[src/rtl/pipe_halt_buffer.sv]
// Skid/halt buffer behind an enabled-register pipeline. It asks upstream to halt
// early enough to absorb the SLACK stages that are still in flight, then drains in order.
module pipe_halt_buffer #(
   parameter int WIDTH = 64,
   parameter int DEPTH = 4,
   parameter int SLACK = 1
) (
   input  logic             clk,
   input  logic             reset,
   input  logic [WIDTH-1:0] in_data,
   input  logic             in_valid,
   output logic             halt_o,
   output logic [WIDTH-1:0] out_data,
   output logic             out_valid,
   input  logic             halt_i,
   output logic             overflow
);

   localparam int PTR_W = (DEPTH > 1) ? $clog2(DEPTH) : 1;
   localparam int CNT_W = $clog2(DEPTH + 1);
   localparam logic [PTR_W-1:0] PTR_LAST  = PTR_W'(DEPTH - 1);
   localparam logic [CNT_W-1:0] CNT_FULL  = CNT_W'(DEPTH);
   localparam logic [CNT_W-1:0] CNT_HALT  = CNT_W'(DEPTH - SLACK);

   generate
      if (SLACK >= DEPTH || DEPTH < 2 || SLACK < 0) begin : g_bad_params
         $error("pipe_halt_buffer: need DEPTH >= 2 and 0 <= SLACK < DEPTH");
      end
   endgenerate

   logic [WIDTH-1:0] r_mem [DEPTH];
   logic [PTR_W-1:0] r_wr_ptr;
   logic [PTR_W-1:0] r_rd_ptr;
   logic [CNT_W-1:0] r_count;
   logic             r_halt;
   logic             r_overflow;

   logic             w_push;
   logic             w_pop;
   logic             w_full;
   logic             w_wr_en;
   logic             w_drop;
   logic [CNT_W-1:0] w_count_next;
   logic [PTR_W-1:0] w_wr_ptr_inc;
   logic [PTR_W-1:0] w_rd_ptr_inc;

   assign out_valid = (r_count != '0);
   assign out_data  = r_mem[r_rd_ptr];
   assign halt_o    = r_halt;
   assign overflow  = r_overflow;

   assign w_push = in_valid;
   assign w_pop  = out_valid & ~halt_i;
   assign w_full = (r_count == CNT_FULL);
   // A pop frees the slot the simultaneous push lands in, so a full buffer can still write.
   assign w_wr_en = w_push & (~w_full | w_pop);
   assign w_drop  = w_push & w_full & ~w_pop;

   assign w_wr_ptr_inc = (r_wr_ptr == PTR_LAST) ? '0 : r_wr_ptr + 1'b1;
   assign w_rd_ptr_inc = (r_rd_ptr == PTR_LAST) ? '0 : r_rd_ptr + 1'b1;

   always_comb begin
      w_count_next = r_count;
      if (w_wr_en && !w_pop) begin
         w_count_next = r_count + 1'b1;
      end else if (w_pop && !w_wr_en) begin
         w_count_next = r_count - 1'b1;
      end
   end

   always_ff @(posedge clk) begin
      if (reset) begin
         r_wr_ptr   <= '0;
         r_rd_ptr   <= '0;
         r_count    <= '0;
         r_halt     <= 1'b0;
         r_overflow <= 1'b0;
      end else begin
         if (w_wr_en) begin
            r_wr_ptr <= w_wr_ptr_inc;
         end
         if (w_pop) begin
            r_rd_ptr <= w_rd_ptr_inc;
         end
         r_count <= w_count_next;
         r_halt  <= (w_count_next >= CNT_HALT);
         if (w_drop) begin
            r_overflow <= 1'b1;
         end
      end
   end

   // Storage has no reset; only the pointers and count decide what is valid.
   always_ff @(posedge clk) begin
      if (w_wr_en && !reset) begin
         r_mem[r_wr_ptr] <= in_data;
      end
   end

endmodule

[config.mk]
export PLATFORM = asap7
export DESIGN_NAME = pipe_halt_buffer
export DESIGN_NICKNAME = d
export VERILOG_FILES = /design/src/rtl/pipe_halt_buffer.sv
export SDC_FILE = /design/constraint.sdc
export NUM_CORES = 1
export LEC_CHECK = 0
export BUFFER_PORTS_ARGS = -buffer_cell BUFx4_ASAP7_75t_R
export CAP_MARGIN = 20
export CELL_PAD_IN_SITES_DETAIL_PLACEMENT = 2
export CELL_PAD_IN_SITES_GLOBAL_PLACEMENT = 2
export CORE_ASPECT_RATIO = 1.75
export CORE_MARGIN = 0.5
export CORE_UTILIZATION = 25
export CORNER = WC
export DETAILED_ROUTE_END_ITERATION = 16
export PLACE_DENSITY_LB_ADDON = 0.1
export SYNTH_ARGS = -nofsm -noshare
export SYNTH_HDL_FRONTEND = slang
export SYNTH_SLANG_ARGS = --single-unit
[constraint.sdc]
# times in ps, capacitances in fF
create_clock -name clk -period 515 [get_ports clk]
set_input_delay 128.75 -clock clk [delete_from_list [all_inputs] [get_ports clk]]
set_output_delay 128.75 -clock clk [all_outputs]
set_load 0.5 [all_outputs]
==> impl_metrics.py, run 1 <==
metrics = {
    "min_path": {
        "hp-class": "in2reg",
    },
    "sta": {
        "finalHoldViolations": 0,
        "setup-violations-final": 64,
        "max_slew_margin_pct": 45.9,
        "fin_skew_ps": 10.7,
        "fin_crit_ps": 610,
        "slew_viol_final": 0,
        "fin_crit_sh_pct": 118,
        "rsz0062_at_grt": "yes",
        "setup_ws_ps": -95.2,
        "max_freq_ghz": 1.64,
        "worst_slew_pin_slew_ps": 173,
    },
    "worst_setup_path": {
        "slowest_delay_ps": 122,
        "critPathTopFamily": "buffers and inverters",
        "crit_path_end_kind": "output port",
        "slowest_stage": "DFFHQNx3",
        "cp_cell_sequence": "BUFx12f, BUFx10, OA211x2, AO21x1, BUFx4",
        "cp.arrival_ps": 481,
        "cp_data_required_time_ps": 386,
        "crit_type": "reg2out",
        "cp.buffers_inverters": 3,
        "startpoint_type": "flop",
        "cp_max_fo": 25,
    },
    "finish": {
        "drive_gt1_share_pct": 31.8,
        "syn_to_final_growth_pct": 11.6,
        "fillCellCount": 3916,
        "finish.utilization_pct": 28.1,
        "layout.nets": 1642,
        "diodes": 0,
    },
    "die": {
        "start_util_pct": 25.2,
        "ioPinCount": 135,
        "die_h_um": 37.5,
        "die_x_um": 21.9,
        "rows": 135,
        "die-area_sq_um": 821,
        "core_sq_um": 758,
    },
    "clocking": {
        "numCtsBuffers": 17,
        "root_buffer": "BUFx8",
        "hold_buffers": 0,
        "clock_sinks": 267,
        "cts_max_level": 1,
        "cts_buffer_depth": 3,
        "clk_latency_ps": 124,
        "cts_tree": "done",
        "clk_pin_slew_ps": 25,
    },
    "route": {
        "firstDrtPassIters": 4,
        "vias_per_cell": 6.99,
        "avgRoutedWirePerCell_um": 2.82,
        "drc": 0,
        "drt_wl_total_um": 5220,
        "drtIter0Drc": 142,
        "vias": 12900,
        "ant_nets": 0,
    },
    "pwr": {
        "clkPwrFrac_pct": 22.5,
        "leakage_nw": 2660,
        "p_int_mw": 1.20,
        "netSwitchingPower_mw": 0.443,
        "swShare_pct": 26.8,
        "peakVddDrop_uv": 2560,
        "seq_power_share_pct": 50.5,
        "p_per_area_nw_per_um2": 7750,
        "finalPower_mw": 1.65,
        "pwr-share-comb_pct": 27.0,
    },
    "synthesis": {
        "syn_inst": 1473,
        "seq_area_frac_synth_pct": 40.8,
        "yosys_warnings": 1,
        "synth_area_leaders": "DFFHQNx1, AOI21x1, AO21x2, AO21x1, INVx1",
        "syn_avg_cell_area_sq_um": 0.129,
        "ys_types": 28,
        "synth_top_cell_area_share_pct": 40.8,
        "yosysTopAreaCell": "DFFHQNx1",
        "synth_nets": 1541,
        "ys_seq_elements": 267,
        "async_flop_share_pct": 0,
        "syn_area_sq_um": 191,
        "synthFlopType": "DFFHQNx1",
    },
    "outcome": {
        "status": "complete, but fails checks",
        "violations": "setup timing",
    },
    "placement": {
        "gp_congestion": 0.507,
        "hpwl_um": 3230,
        "io_buffers": 134,
    },
    "grt": {
        "grt_pass1_vias": 12900,
        "grt_pass1_wl_um": 7750,
        "grt_start_max_net_pins": 65,
        "grt_util_all_layers_pct": 7.66,
        "grt-ovfl-total": 0,
    },
    "job": {
        "drv_cap": 0,
    },
}
cells in the mapped netlist, types with 3 or more instances:
| cell | instances |
|---|---|
| XOR2x2 | 3 |
| OR3x1 | 4 |
| AO21x2 | 180 |
| OA21x2 | 3 |
| AND3x1 | 71 |
| BUFx3 | 18 |
| NOR2x1 | 67 |
| OA211x2 | 66 |
| AO21x1 | 205 |
| DFFHQNx1 | 267 |
| INVx1 | 202 |
| BUFx6f | 11 |
| BUFx2 | 68 |
| AND2x6 | 3 |
| BUFx12f | 29 |
| NAND2x1 | 66 |
| AOI21x1 | 194 |
cells by family (layout without fill, tap and decap cells):
kind of cell | after synthesis | after routing | share of synthesized area [%]
buffers and inverters | 330 | 440 | 13.0
DFF | 267 | 267 | 40.8
xor gates and xnor gates | 3 | 3 | 0.252
AOI/OAI and AO/OA | 654 | 654 | 35.6
and+or+nand+nor | 219 | 219 | 10.3
power by group through the flow:
stage          clock network (mW)  registers, mW  logic, mW
6_report                    0.371          0.832      0.445
3_3_place_gp                    0          0.848      0.443
2_1_floorplan                   0          0.838      0.343
5_1_grt                     0.397          0.842      0.476
3_5_place_dp                    0          0.850      0.447
4_1_cts                     0.383          0.834      0.453
layout make-up:
class	instances	area [sq um]	area share, %
multi-input cells	876	88.0	41.4
repair buffers	210	23.5	11.0
flip-flops and latches	267	77.9	36.6
clock inverters	1	0.321	0.151
inverters	202	8.91	4.19
clock buffers	27	6.23	2.93
well taps	270	7.87	3.70
layer usage:
layer / share of wire, % / wire length, um / vias up / global-route usage [%]
M6: 0 / 0 / 0 / 0
M7: 0 / 0 / - / 0
M1: - / - / 5106 / -
M4: 4.3 / 223 / 79 / 1.43
M2: 44 / 2280 / 7410 / 17.8
M5: 1.7 / 90 / 0 / 1.26
M3: 50 / 2620 / 354 / 16.5
repair_timing:
item | CTS | global route
setup buffers | 8 | 1
endpoints found under the setup margin | 65 | 65
gates cloned | 0 | 0
resized for setup | 40 | 3
placed cells by master (no fill, tap or decap), types with 30 or more instances in the layout:
master      n
DFFHQNx1  265
AO21x1    204
INVx1     201
AOI21x1   194
AO21x2    181
BUFx4     114
AND3x1     70
NOR2x1     67
NAND2x1    66
OA211x2    66
BUFx6f     30
sequential cells by signal (all words and copies together), names as in the netlist, named ones only:
register,cells
r_wr_ptr,2
halt_o,1
r_count,3
r_mem,256
r_rd_ptr,2
overflow,1
final timing paths:
check	start	end	slack, ps	cells after the start
max reg2reg	r_count[1]$_SDFF_PP0_	r_mem[1][25]$_DFFE_PP_	70	7
max	flop	out_data[61]	-95	5
min	reset	overflow$_SDFFE_PP0P_	27	2
min reg2reg	overflow$_SDFFE_PP0P_	overflow$_SDFFE_PP0P_	80	1
metrics by stage:
step	setup WS [ps]	std cells	hold WS, ps	TNS (ps)	area, sq um
after floorplan	86.1	1473	75.1	0	191
after global placement	29.2	1816	79.0	0	204
after detailed placement	25.8	1816	79.6	0	204
after CTS	-101	1852	20.7	-5799	213
after global routing	-112	1853	18.2	-6493	213
final	-95.2	1853	27.2	-5276	213
Note: power is estimated with default switching activity, not from simulation.
==> inputs of run 2 (changes only) <==
ABC_AREA = 1   (was not set)
==> run 2 against run 1 <==
The flow still finishes with violations (setup timing). Global-route usage down 0.95 points. Die area down 6.2%. Sequential share of layout area up 0.85 points. Non-clock buffer count up 27. Flip-flop and latch count unchanged. Sequential power about the same. Register-to-register slack better by 7 ps.
==> impl_metrics.py, run 2 <==
metrics = {
    "grt": {
        "grt-ovfl-total": 0,
        "grt_pass1_vias": 11400,
        "grt_util_all_layers_pct": 6.71,
        "grt_pass1_wl_um": 6470,
        "grt_start_max_net_pins": 45,
    },
    "min_path": {
        "worstHoldPathCells": 2,
        "min_to": "r_count[0]$_SDFF_PP0_",
        "hp-start": "reset",
        "hp-class": "in2reg",
    },
    "finish": {
        "largest_reg_flops": 256,
        "final_cell_mix": "NAND2x1, DFFHQNx1, OAI21x1",
        "top_register": "r_mem",
        "diodes": 0,
        "fin_area_sq_um": 208,
        "drive_gt1_share_pct": 19.5,
        "syn_to_final_growth_pct": 16.6,
        "finalNonFillerCells": 1695,
        "fillCellCount": 3617,
        "layout.nets": 1493,
        "layout_commonest_cell": "NAND2x1",
        "top_regs": "r_mem x256, r_count x3",
        "finish.utilization_pct": 29.4,
    },
    "sta": {
        "worst_slew_pin_slew_ps": 155,
        "fin_crit_sh_pct": 120,
        "fin_crit_ps": 616,
        "max_slew_margin_pct": 51.5,
        "slew_viol_final": 0,
        "rsz0062_at_grt": "yes",
        "max_freq_ghz": 1.62,
        "setup_ws_ps": -101,
        "finalHoldViolations": 0,
        "setup-violations-final": 64,
        "fin_skew_ps": 10.9,
    },
    "clocking": {
        "cts_max_level": 1,
        "numCtsBuffers": 17,
        "root_buffer": "BUFx8",
        "clock_sinks": 267,
        "cts_buffer_depth": 3,
        "clk_latency_ps": 124,
        "clk_pin_slew_ps": 24,
        "cts_tree": "done",
    },
    "die": {
        "die_h_um": 36.3,
        "start_util_pct": 25.2,
        "die-area_sq_um": 770,
        "rows": 130,
        "ioPinCount": 135,
        "core_sq_um": 707,
        "die_x_um": 21.2,
    },
    "synthesis": {
        "syn_inst": 1266,
        "synth_top_cell_area_share_pct": 43.7,
        "async_flop_share_pct": 0,
        "yosys_warnings": 1,
        "syn_avg_cell_area_sq_um": 0.141,
        "synth_area_leaders": "DFFHQNx1, OAI21x1, NAND2x1, AO21x1, BUFx12f",
        "yosysTopAreaCell": "DFFHQNx1",
        "synth_nets": 1334,
        "yosys-top-cells-count": "NAND2x1, DFFHQNx1, OAI21x1",
        "syn_area_sq_um": 178,
        "ys_seq_elements": 267,
        "yosysMostFrequentCell": "NAND2x1",
        "ys_types": 18,
        "synthFlopType": "DFFHQNx1",
        "seq_area_frac_synth_pct": 43.7,
    },
    "worst_setup_path": {
        "r2r_slack_ps": 77,
        "timing.rr.start": "r_count[1]$_SDFF_PP0_",
        "cp_data_required_time_ps": 386,
        "cp.arrival_ps": 488,
        "startpoint_type": "flop",
        "crit_path_end_kind": "output port",
        "cp_max_fo": 8,
        "crit_type": "reg2out",
        "reg2regPathDepth": 7,
        "r2r_end": "r_mem[0][15]$_DFFE_PP_",
    },
    "pwr": {
        "peakVddDrop_uv": 2830,
        "p_per_area_nw_per_um2": 7640,
        "leakage_nw": 2620,
        "finalPower_mw": 1.59,
    },
    "outcome": {
        "status": "complete, but fails checks",
        "violations": "setup timing",
    },
    "route": {
        "vias": 11200,
        "drt_wl_total_um": 4330,
        "avgRoutedWirePerCell_um": 2.55,
        "vias_per_cell": 6.59,
        "drc": 0,
        "ant_nets": 0,
        "drtIter0Drc": 190,
        "firstDrtPassIters": 3,
    },
    "placement": {
        "hpwl_um": 3010,
        "gp_congestion": 0.520,
        "io_buffers": 134,
        "dpl_cell_area_sq_um": 194,
        "place_ws_ps": 11.9,
        "dp_cells": 1634,
    },
    "job": {
        "drv_cap": 0,
    },
}
## run 2: changes by cell type in the layout (fill, tap and decap cells not counted), sizes merged, moves of 3 or more
cell   previous run  this run
OAI21             2       262
AND2              5         2
NAND2            68       336
AND3             71         2
AOI21           194         8
AO21            385       257
INV             202        15
OA211            66         0
XOR2              3         0
BUF             237       265
NOR2             67        12
## run 2: what timing repair did
action                                  in CTS  in global routing
gates cloned                                 3                  7
endpoints found under the hold margin        0                  0
setup buffers                               10                 13
gates resized for setup                     58                 77
hold buffers                                 0                  0
endpoints found under the setup margin      64                 64
pin swaps                                   14                 25
## run 2: per-layer routing
metal	share of wire, %	up-vias	routed length (um)	track usage (%)
M4	3.7	94	160	1.25
M1	-	4548	-	-
M2	40	6284	1750	14.3
M6	0	0	0	0
M5	2.1	0	91	1.36
M3	54	239	2330	15.3
M7	0	-	0	0
## run 2: power breakdown
part           internal (mW)  leakage [nW]  switching (mW)
combinational          0.223          1670           0.157
clock                  0.195           133           0.176
sequential             0.733           825           0.102
total                   1.15          2620           0.434
## run 2: metrics by stage
stage          hold WS, ps  TNS [ps]
2_1_floorplan         72.8         0
3_3_place_gp          74.5         0
3_5_place_dp          75.4         0
4_1_cts               34.1     -6431
5_1_grt               34.0     -6766
6_report              42.2     -5299
## run 2: area by class of cell
cell class,instances,area [sq um],area share (%)
multi-input cells,887,85.7,41.2
inverters,14,0.714,0.344
repair inverters,1,0.102,0.0491
clock buffers,28,6.30,3.03
repair buffers,237,29.3,14.1
flip-flops and latches,267,77.9,37.5
well taps,260,7.58,3.65
clock inverters,1,0.321,0.154
## run 2: kinds of logic (layout without fill, tap and decap cells)
kind of cell | after synthesis | in the layout | share of synthesized area [%]
compound gates | 532 | 532 | 30.6
simple gates | 355 | 355 | 17.5
flops | 267 | 267 | 43.7
buf+inv | 112 | 281 | 8.30
## run 2: worst max path at each step
stage          slack (ps)                     to  cells after the start    from
6_report             -101           out_data[50]                      8    flop
5_1_grt              -122           out_data[50]                      8    flop
2_1_floorplan          94  r_mem[0][0]$_DFFE_PP_                      9  halt_i
4_1_cts              -107           out_data[45]                      6    flop
3_5_place_dp           12           out_data[38]                      6    flop
3_3_place_gp           12           out_data[38]                      6    flop
## run 2: worst max-delay path: stages (launching register included)
cell      delay (ps)
DFFHQNx3         114
BUFx6f            41
BUFx12f           31
BUFx12f           33
BUFx12f           27
BUFx3             27
AO21x1            32
NAND2x1           23
BUFx4f            28
==> inputs of run 3 (changes only) <==
--- a/config.mk
+++ b/config.mk
@@ -11,5 +11,4 @@
 export CELL_PAD_IN_SITES_DETAIL_PLACEMENT = 2
 export CELL_PAD_IN_SITES_GLOBAL_PLACEMENT = 2
-export CORE_ASPECT_RATIO = 1.75
 export CORE_MARGIN = 0.5
 export CORE_UTILIZATION = 25
==> constraint.sdc (replaced) <==
# times in ps, capacitances in fF
create_clock -name clk -period 515 [get_ports clk]
set_input_delay 128.75 -clock clk [delete_from_list [all_inputs] [get_ports clk]]
set_output_delay 128.75 -clock clk [all_outputs]
set_load 1 [all_outputs]
==> run 3 against run 2 <==
Power up 2.6%. Global-route usage up 0.079 points. Critical path depth down 2. Clock-buffer cell count up 1. The flow still finishes with violations (setup timing). Critical path type unchanged.
==> impl_metrics.py, run 3 (same netlist as run 2, synthesis figures left out) <==
metrics = {
    "outcome": {
        "status": "complete, but fails checks",
        "violations": "setup timing",
    },
    "job": {
        "drv_cap": 0,
    },
    "die": {
        "die_x_um": 27.7,
        "die_h_um": 27.7,
        "ioPinCount": 135,
        "die-area_sq_um": 768,
        "core_sq_um": 704,
        "rows": 98,
        "start_util_pct": 25.3,
    },
    "finish": {
        "top_regs": "r_mem x256, r_count x3",
        "fin_area_sq_um": 206,
        "final_cell_mix": "NAND2x1, DFFHQNx1, OAI21x1",
        "diodes": 0,
        "layout_commonest_cell": "NAND2x1",
        "layout.nets": 1479,
        "finish.utilization_pct": 29.2,
        "syn_to_final_growth_pct": 15.3,
        "drive_gt1_share_pct": 18.8,
        "top_register": "r_mem",
        "largest_reg_flops": 256,
    },
    "grt": {
        "grt_pass1_vias": 11300,
        "grt_util_all_layers_pct": 6.79,
        "grt_pass1_wl_um": 6510,
        "grt_start_max_net_pins": 33,
        "grt-ovfl-total": 0,
    },
    "worst_setup_path": {
        "cp.buffers_inverters": 3,
        "cp_max_fo": 14,
        "r2r_end": "r_mem[1][52]$_DFFE_PP_",
        "cp_data_required_time_ps": 386,
        "startpoint_type": "flop",
        "crit_top_cell": "AO21x1",
        "crit_path_end_kind": "output port",
        "reg2regPathDepth": 8,
        "cp_cell_sequence": "BUFx6f, BUFx12f, AO21x1, AO21x1, NAND2x1, BUFx4",
        "slowest_stage": "DFFHQNx3",
        "crit_type": "reg2out",
        "cp.arrival_ps": 478,
        "critPathTopFamily": "flip-flops",
        "r2r_slack_ps": 96,
        "slowest_delay_ps": 127,
        "timing.rr.start": "r_count[1]$_SDFF_PP0_",
    },
    "pwr": {
        "peakVddDrop_uv": 2640,
        "clkPwrFrac_pct": 25.5,
        "netSwitchingPower_mw": 0.447,
        "leakage_nw": 2600,
        "finalPower_mw": 1.63,
        "swShare_pct": 27.4,
        "pwr-share-comb_pct": 23.2,
        "p_per_area_nw_per_um2": 7920,
        "seq_power_share_pct": 51.3,
        "p_int_mw": 1.18,
    },
    "clocking": {
        "clk_pin_slew_ps": 21,
        "cts_buffer_depth": 3,
        "cts_max_level": 1,
        "root_buffer": "BUFx8",
        "cts_tree": "done",
        "clk_latency_ps": 127,
        "clock_sinks": 267,
        "numCtsBuffers": 19,
    },
    "route": {
        "drtIter0Drc": 98,
        "firstDrtPassIters": 3,
        "wl_m3_um": 2030,
        "m4_length_um": 166,
        "wl_m2_um": 1990,
        "drt_wl_total_um": 4280,
        "vias_per_cell": 6.72,
        "vias": 11200,
        "avgRoutedWirePerCell_um": 2.57,
        "ant_nets": 0,
        "drc": 0,
    },
    "sta": {
        "max_slew_margin_pct": 69.8,
        "slew_viol_final": 0,
        "tns_ps": -5382,
        "max_freq_ghz": 1.65,
        "fin_crit_ps": 607,
        "setup-violations-final": 64,
        "fin_skew_ps": 10.3,
        "whs_ps": 36.7,
        "rsz0062_at_grt": "yes",
        "fin_crit_sh_pct": 118,
        "finalHoldViolations": 0,
        "setup_ws_ps": -91.6,
        "worst_slew_pin_slew_ps": 96.7,
    },
    "placement": {
        "dpl_cell_area_sq_um": 193,
        "hpwl_um": 2790,
        "gp_congestion": 0.511,
        "io_buffers": 134,
    },
    "min_path": {
        "hp-class": "in2reg",
        "min_to": "r_count[0]$_SDFF_PP0_",
        "worstHoldPathCells": 2,
        "hp-start": "reset",
    },
}
==> run 3: cell count changes in the layout (fill, tap and decap cells not counted), moves of 2 or more <==
cell,delta
BUFx10,-2
BUFx12f,-7
BUFx2,-9
BUFx4,+27
BUFx6f,-2
BUFx5,+4
INVx3,+2
BUFx16f,+3
BUFx3,-3
BUFx4f,-26
==> run 3: how the worst max path moves through the flow <==
stage	slack, ps	start	cells after the start	end
after CTS	-100	flop	6	out_data[59]
final	-92	flop	6	out_data[40]
after floorplan	94	halt_i	9	r_mem[0][0]$_DFFE_PP_
after global routing	-113	flop	6	out_data[10]
after detailed placement	14	halt_i	10	r_mem[1][6]$_DFFE_PP_
after global placement	18	halt_i	10	r_mem[1][6]$_DFFE_PP_
==> run 3: worst reg2reg max path, stage by stage, from the launching register on <==
cell and delay (ps):
DFFHQNx1 102, AND2x4 50, AOI21x1 31, NAND2x2 33
NOR2x1 36, BUFx6f 42, BUFx6f 56, NAND2x1 27
OAI21x1 15
==> run 3: layout make-up <==
cell class / instances / area, sq um
clock inverter: 4 / 0.394
clock buffer: 29 / 7.23
fill: 3611 / 499
inverter: 14 / 0.714
timing repair buffer: 222 / 26.5
tap: 246 / 7.17
sequential: 267 / 77.9
multi-input combinational: 887 / 85.7
==> run 3: power by group through the flow <==
stage	Combinational [mW]	Sequential [mW]	Clock [mW]
global route	0.405	0.847	0.443
detailed placement	0.363	0.853	0
floorplan	0.254	0.839	0
finish	0.378	0.835	0.416
CTS	0.384	0.838	0.427
global placement	0.360	0.850	0
==> run 3: per-stage QoR <==
| step | setup WS (ps) | std cells |
|---|---|---|
| floorplan | 94.3 | 1266 |
| global placement | 18.0 | 1616 |
| detailed placement | 14.1 | 1616 |
| CTS | -100 | 1667 |
| global route | -113 | 1669 |
| finish | -91.6 | 1669 |
==> run 3: what timing repair did <==
item | in CTS | in global routing
resized for setup | 75 | 16
setup buffers | 9 | 3
cloned | 9 | 1
hold buffers | 0 | 0
setup endpoints to repair | 64 | 65
pin swaps | 19 | 4
==> run 3: routing by layer <==
layer  global-route usage [%]  share of wire (%)
M7                          0                  0
M2                       16.7                 46
M5                       1.23                2.3
M4                       1.28                3.9
M6                          0                  0
M3                       13.8                 47
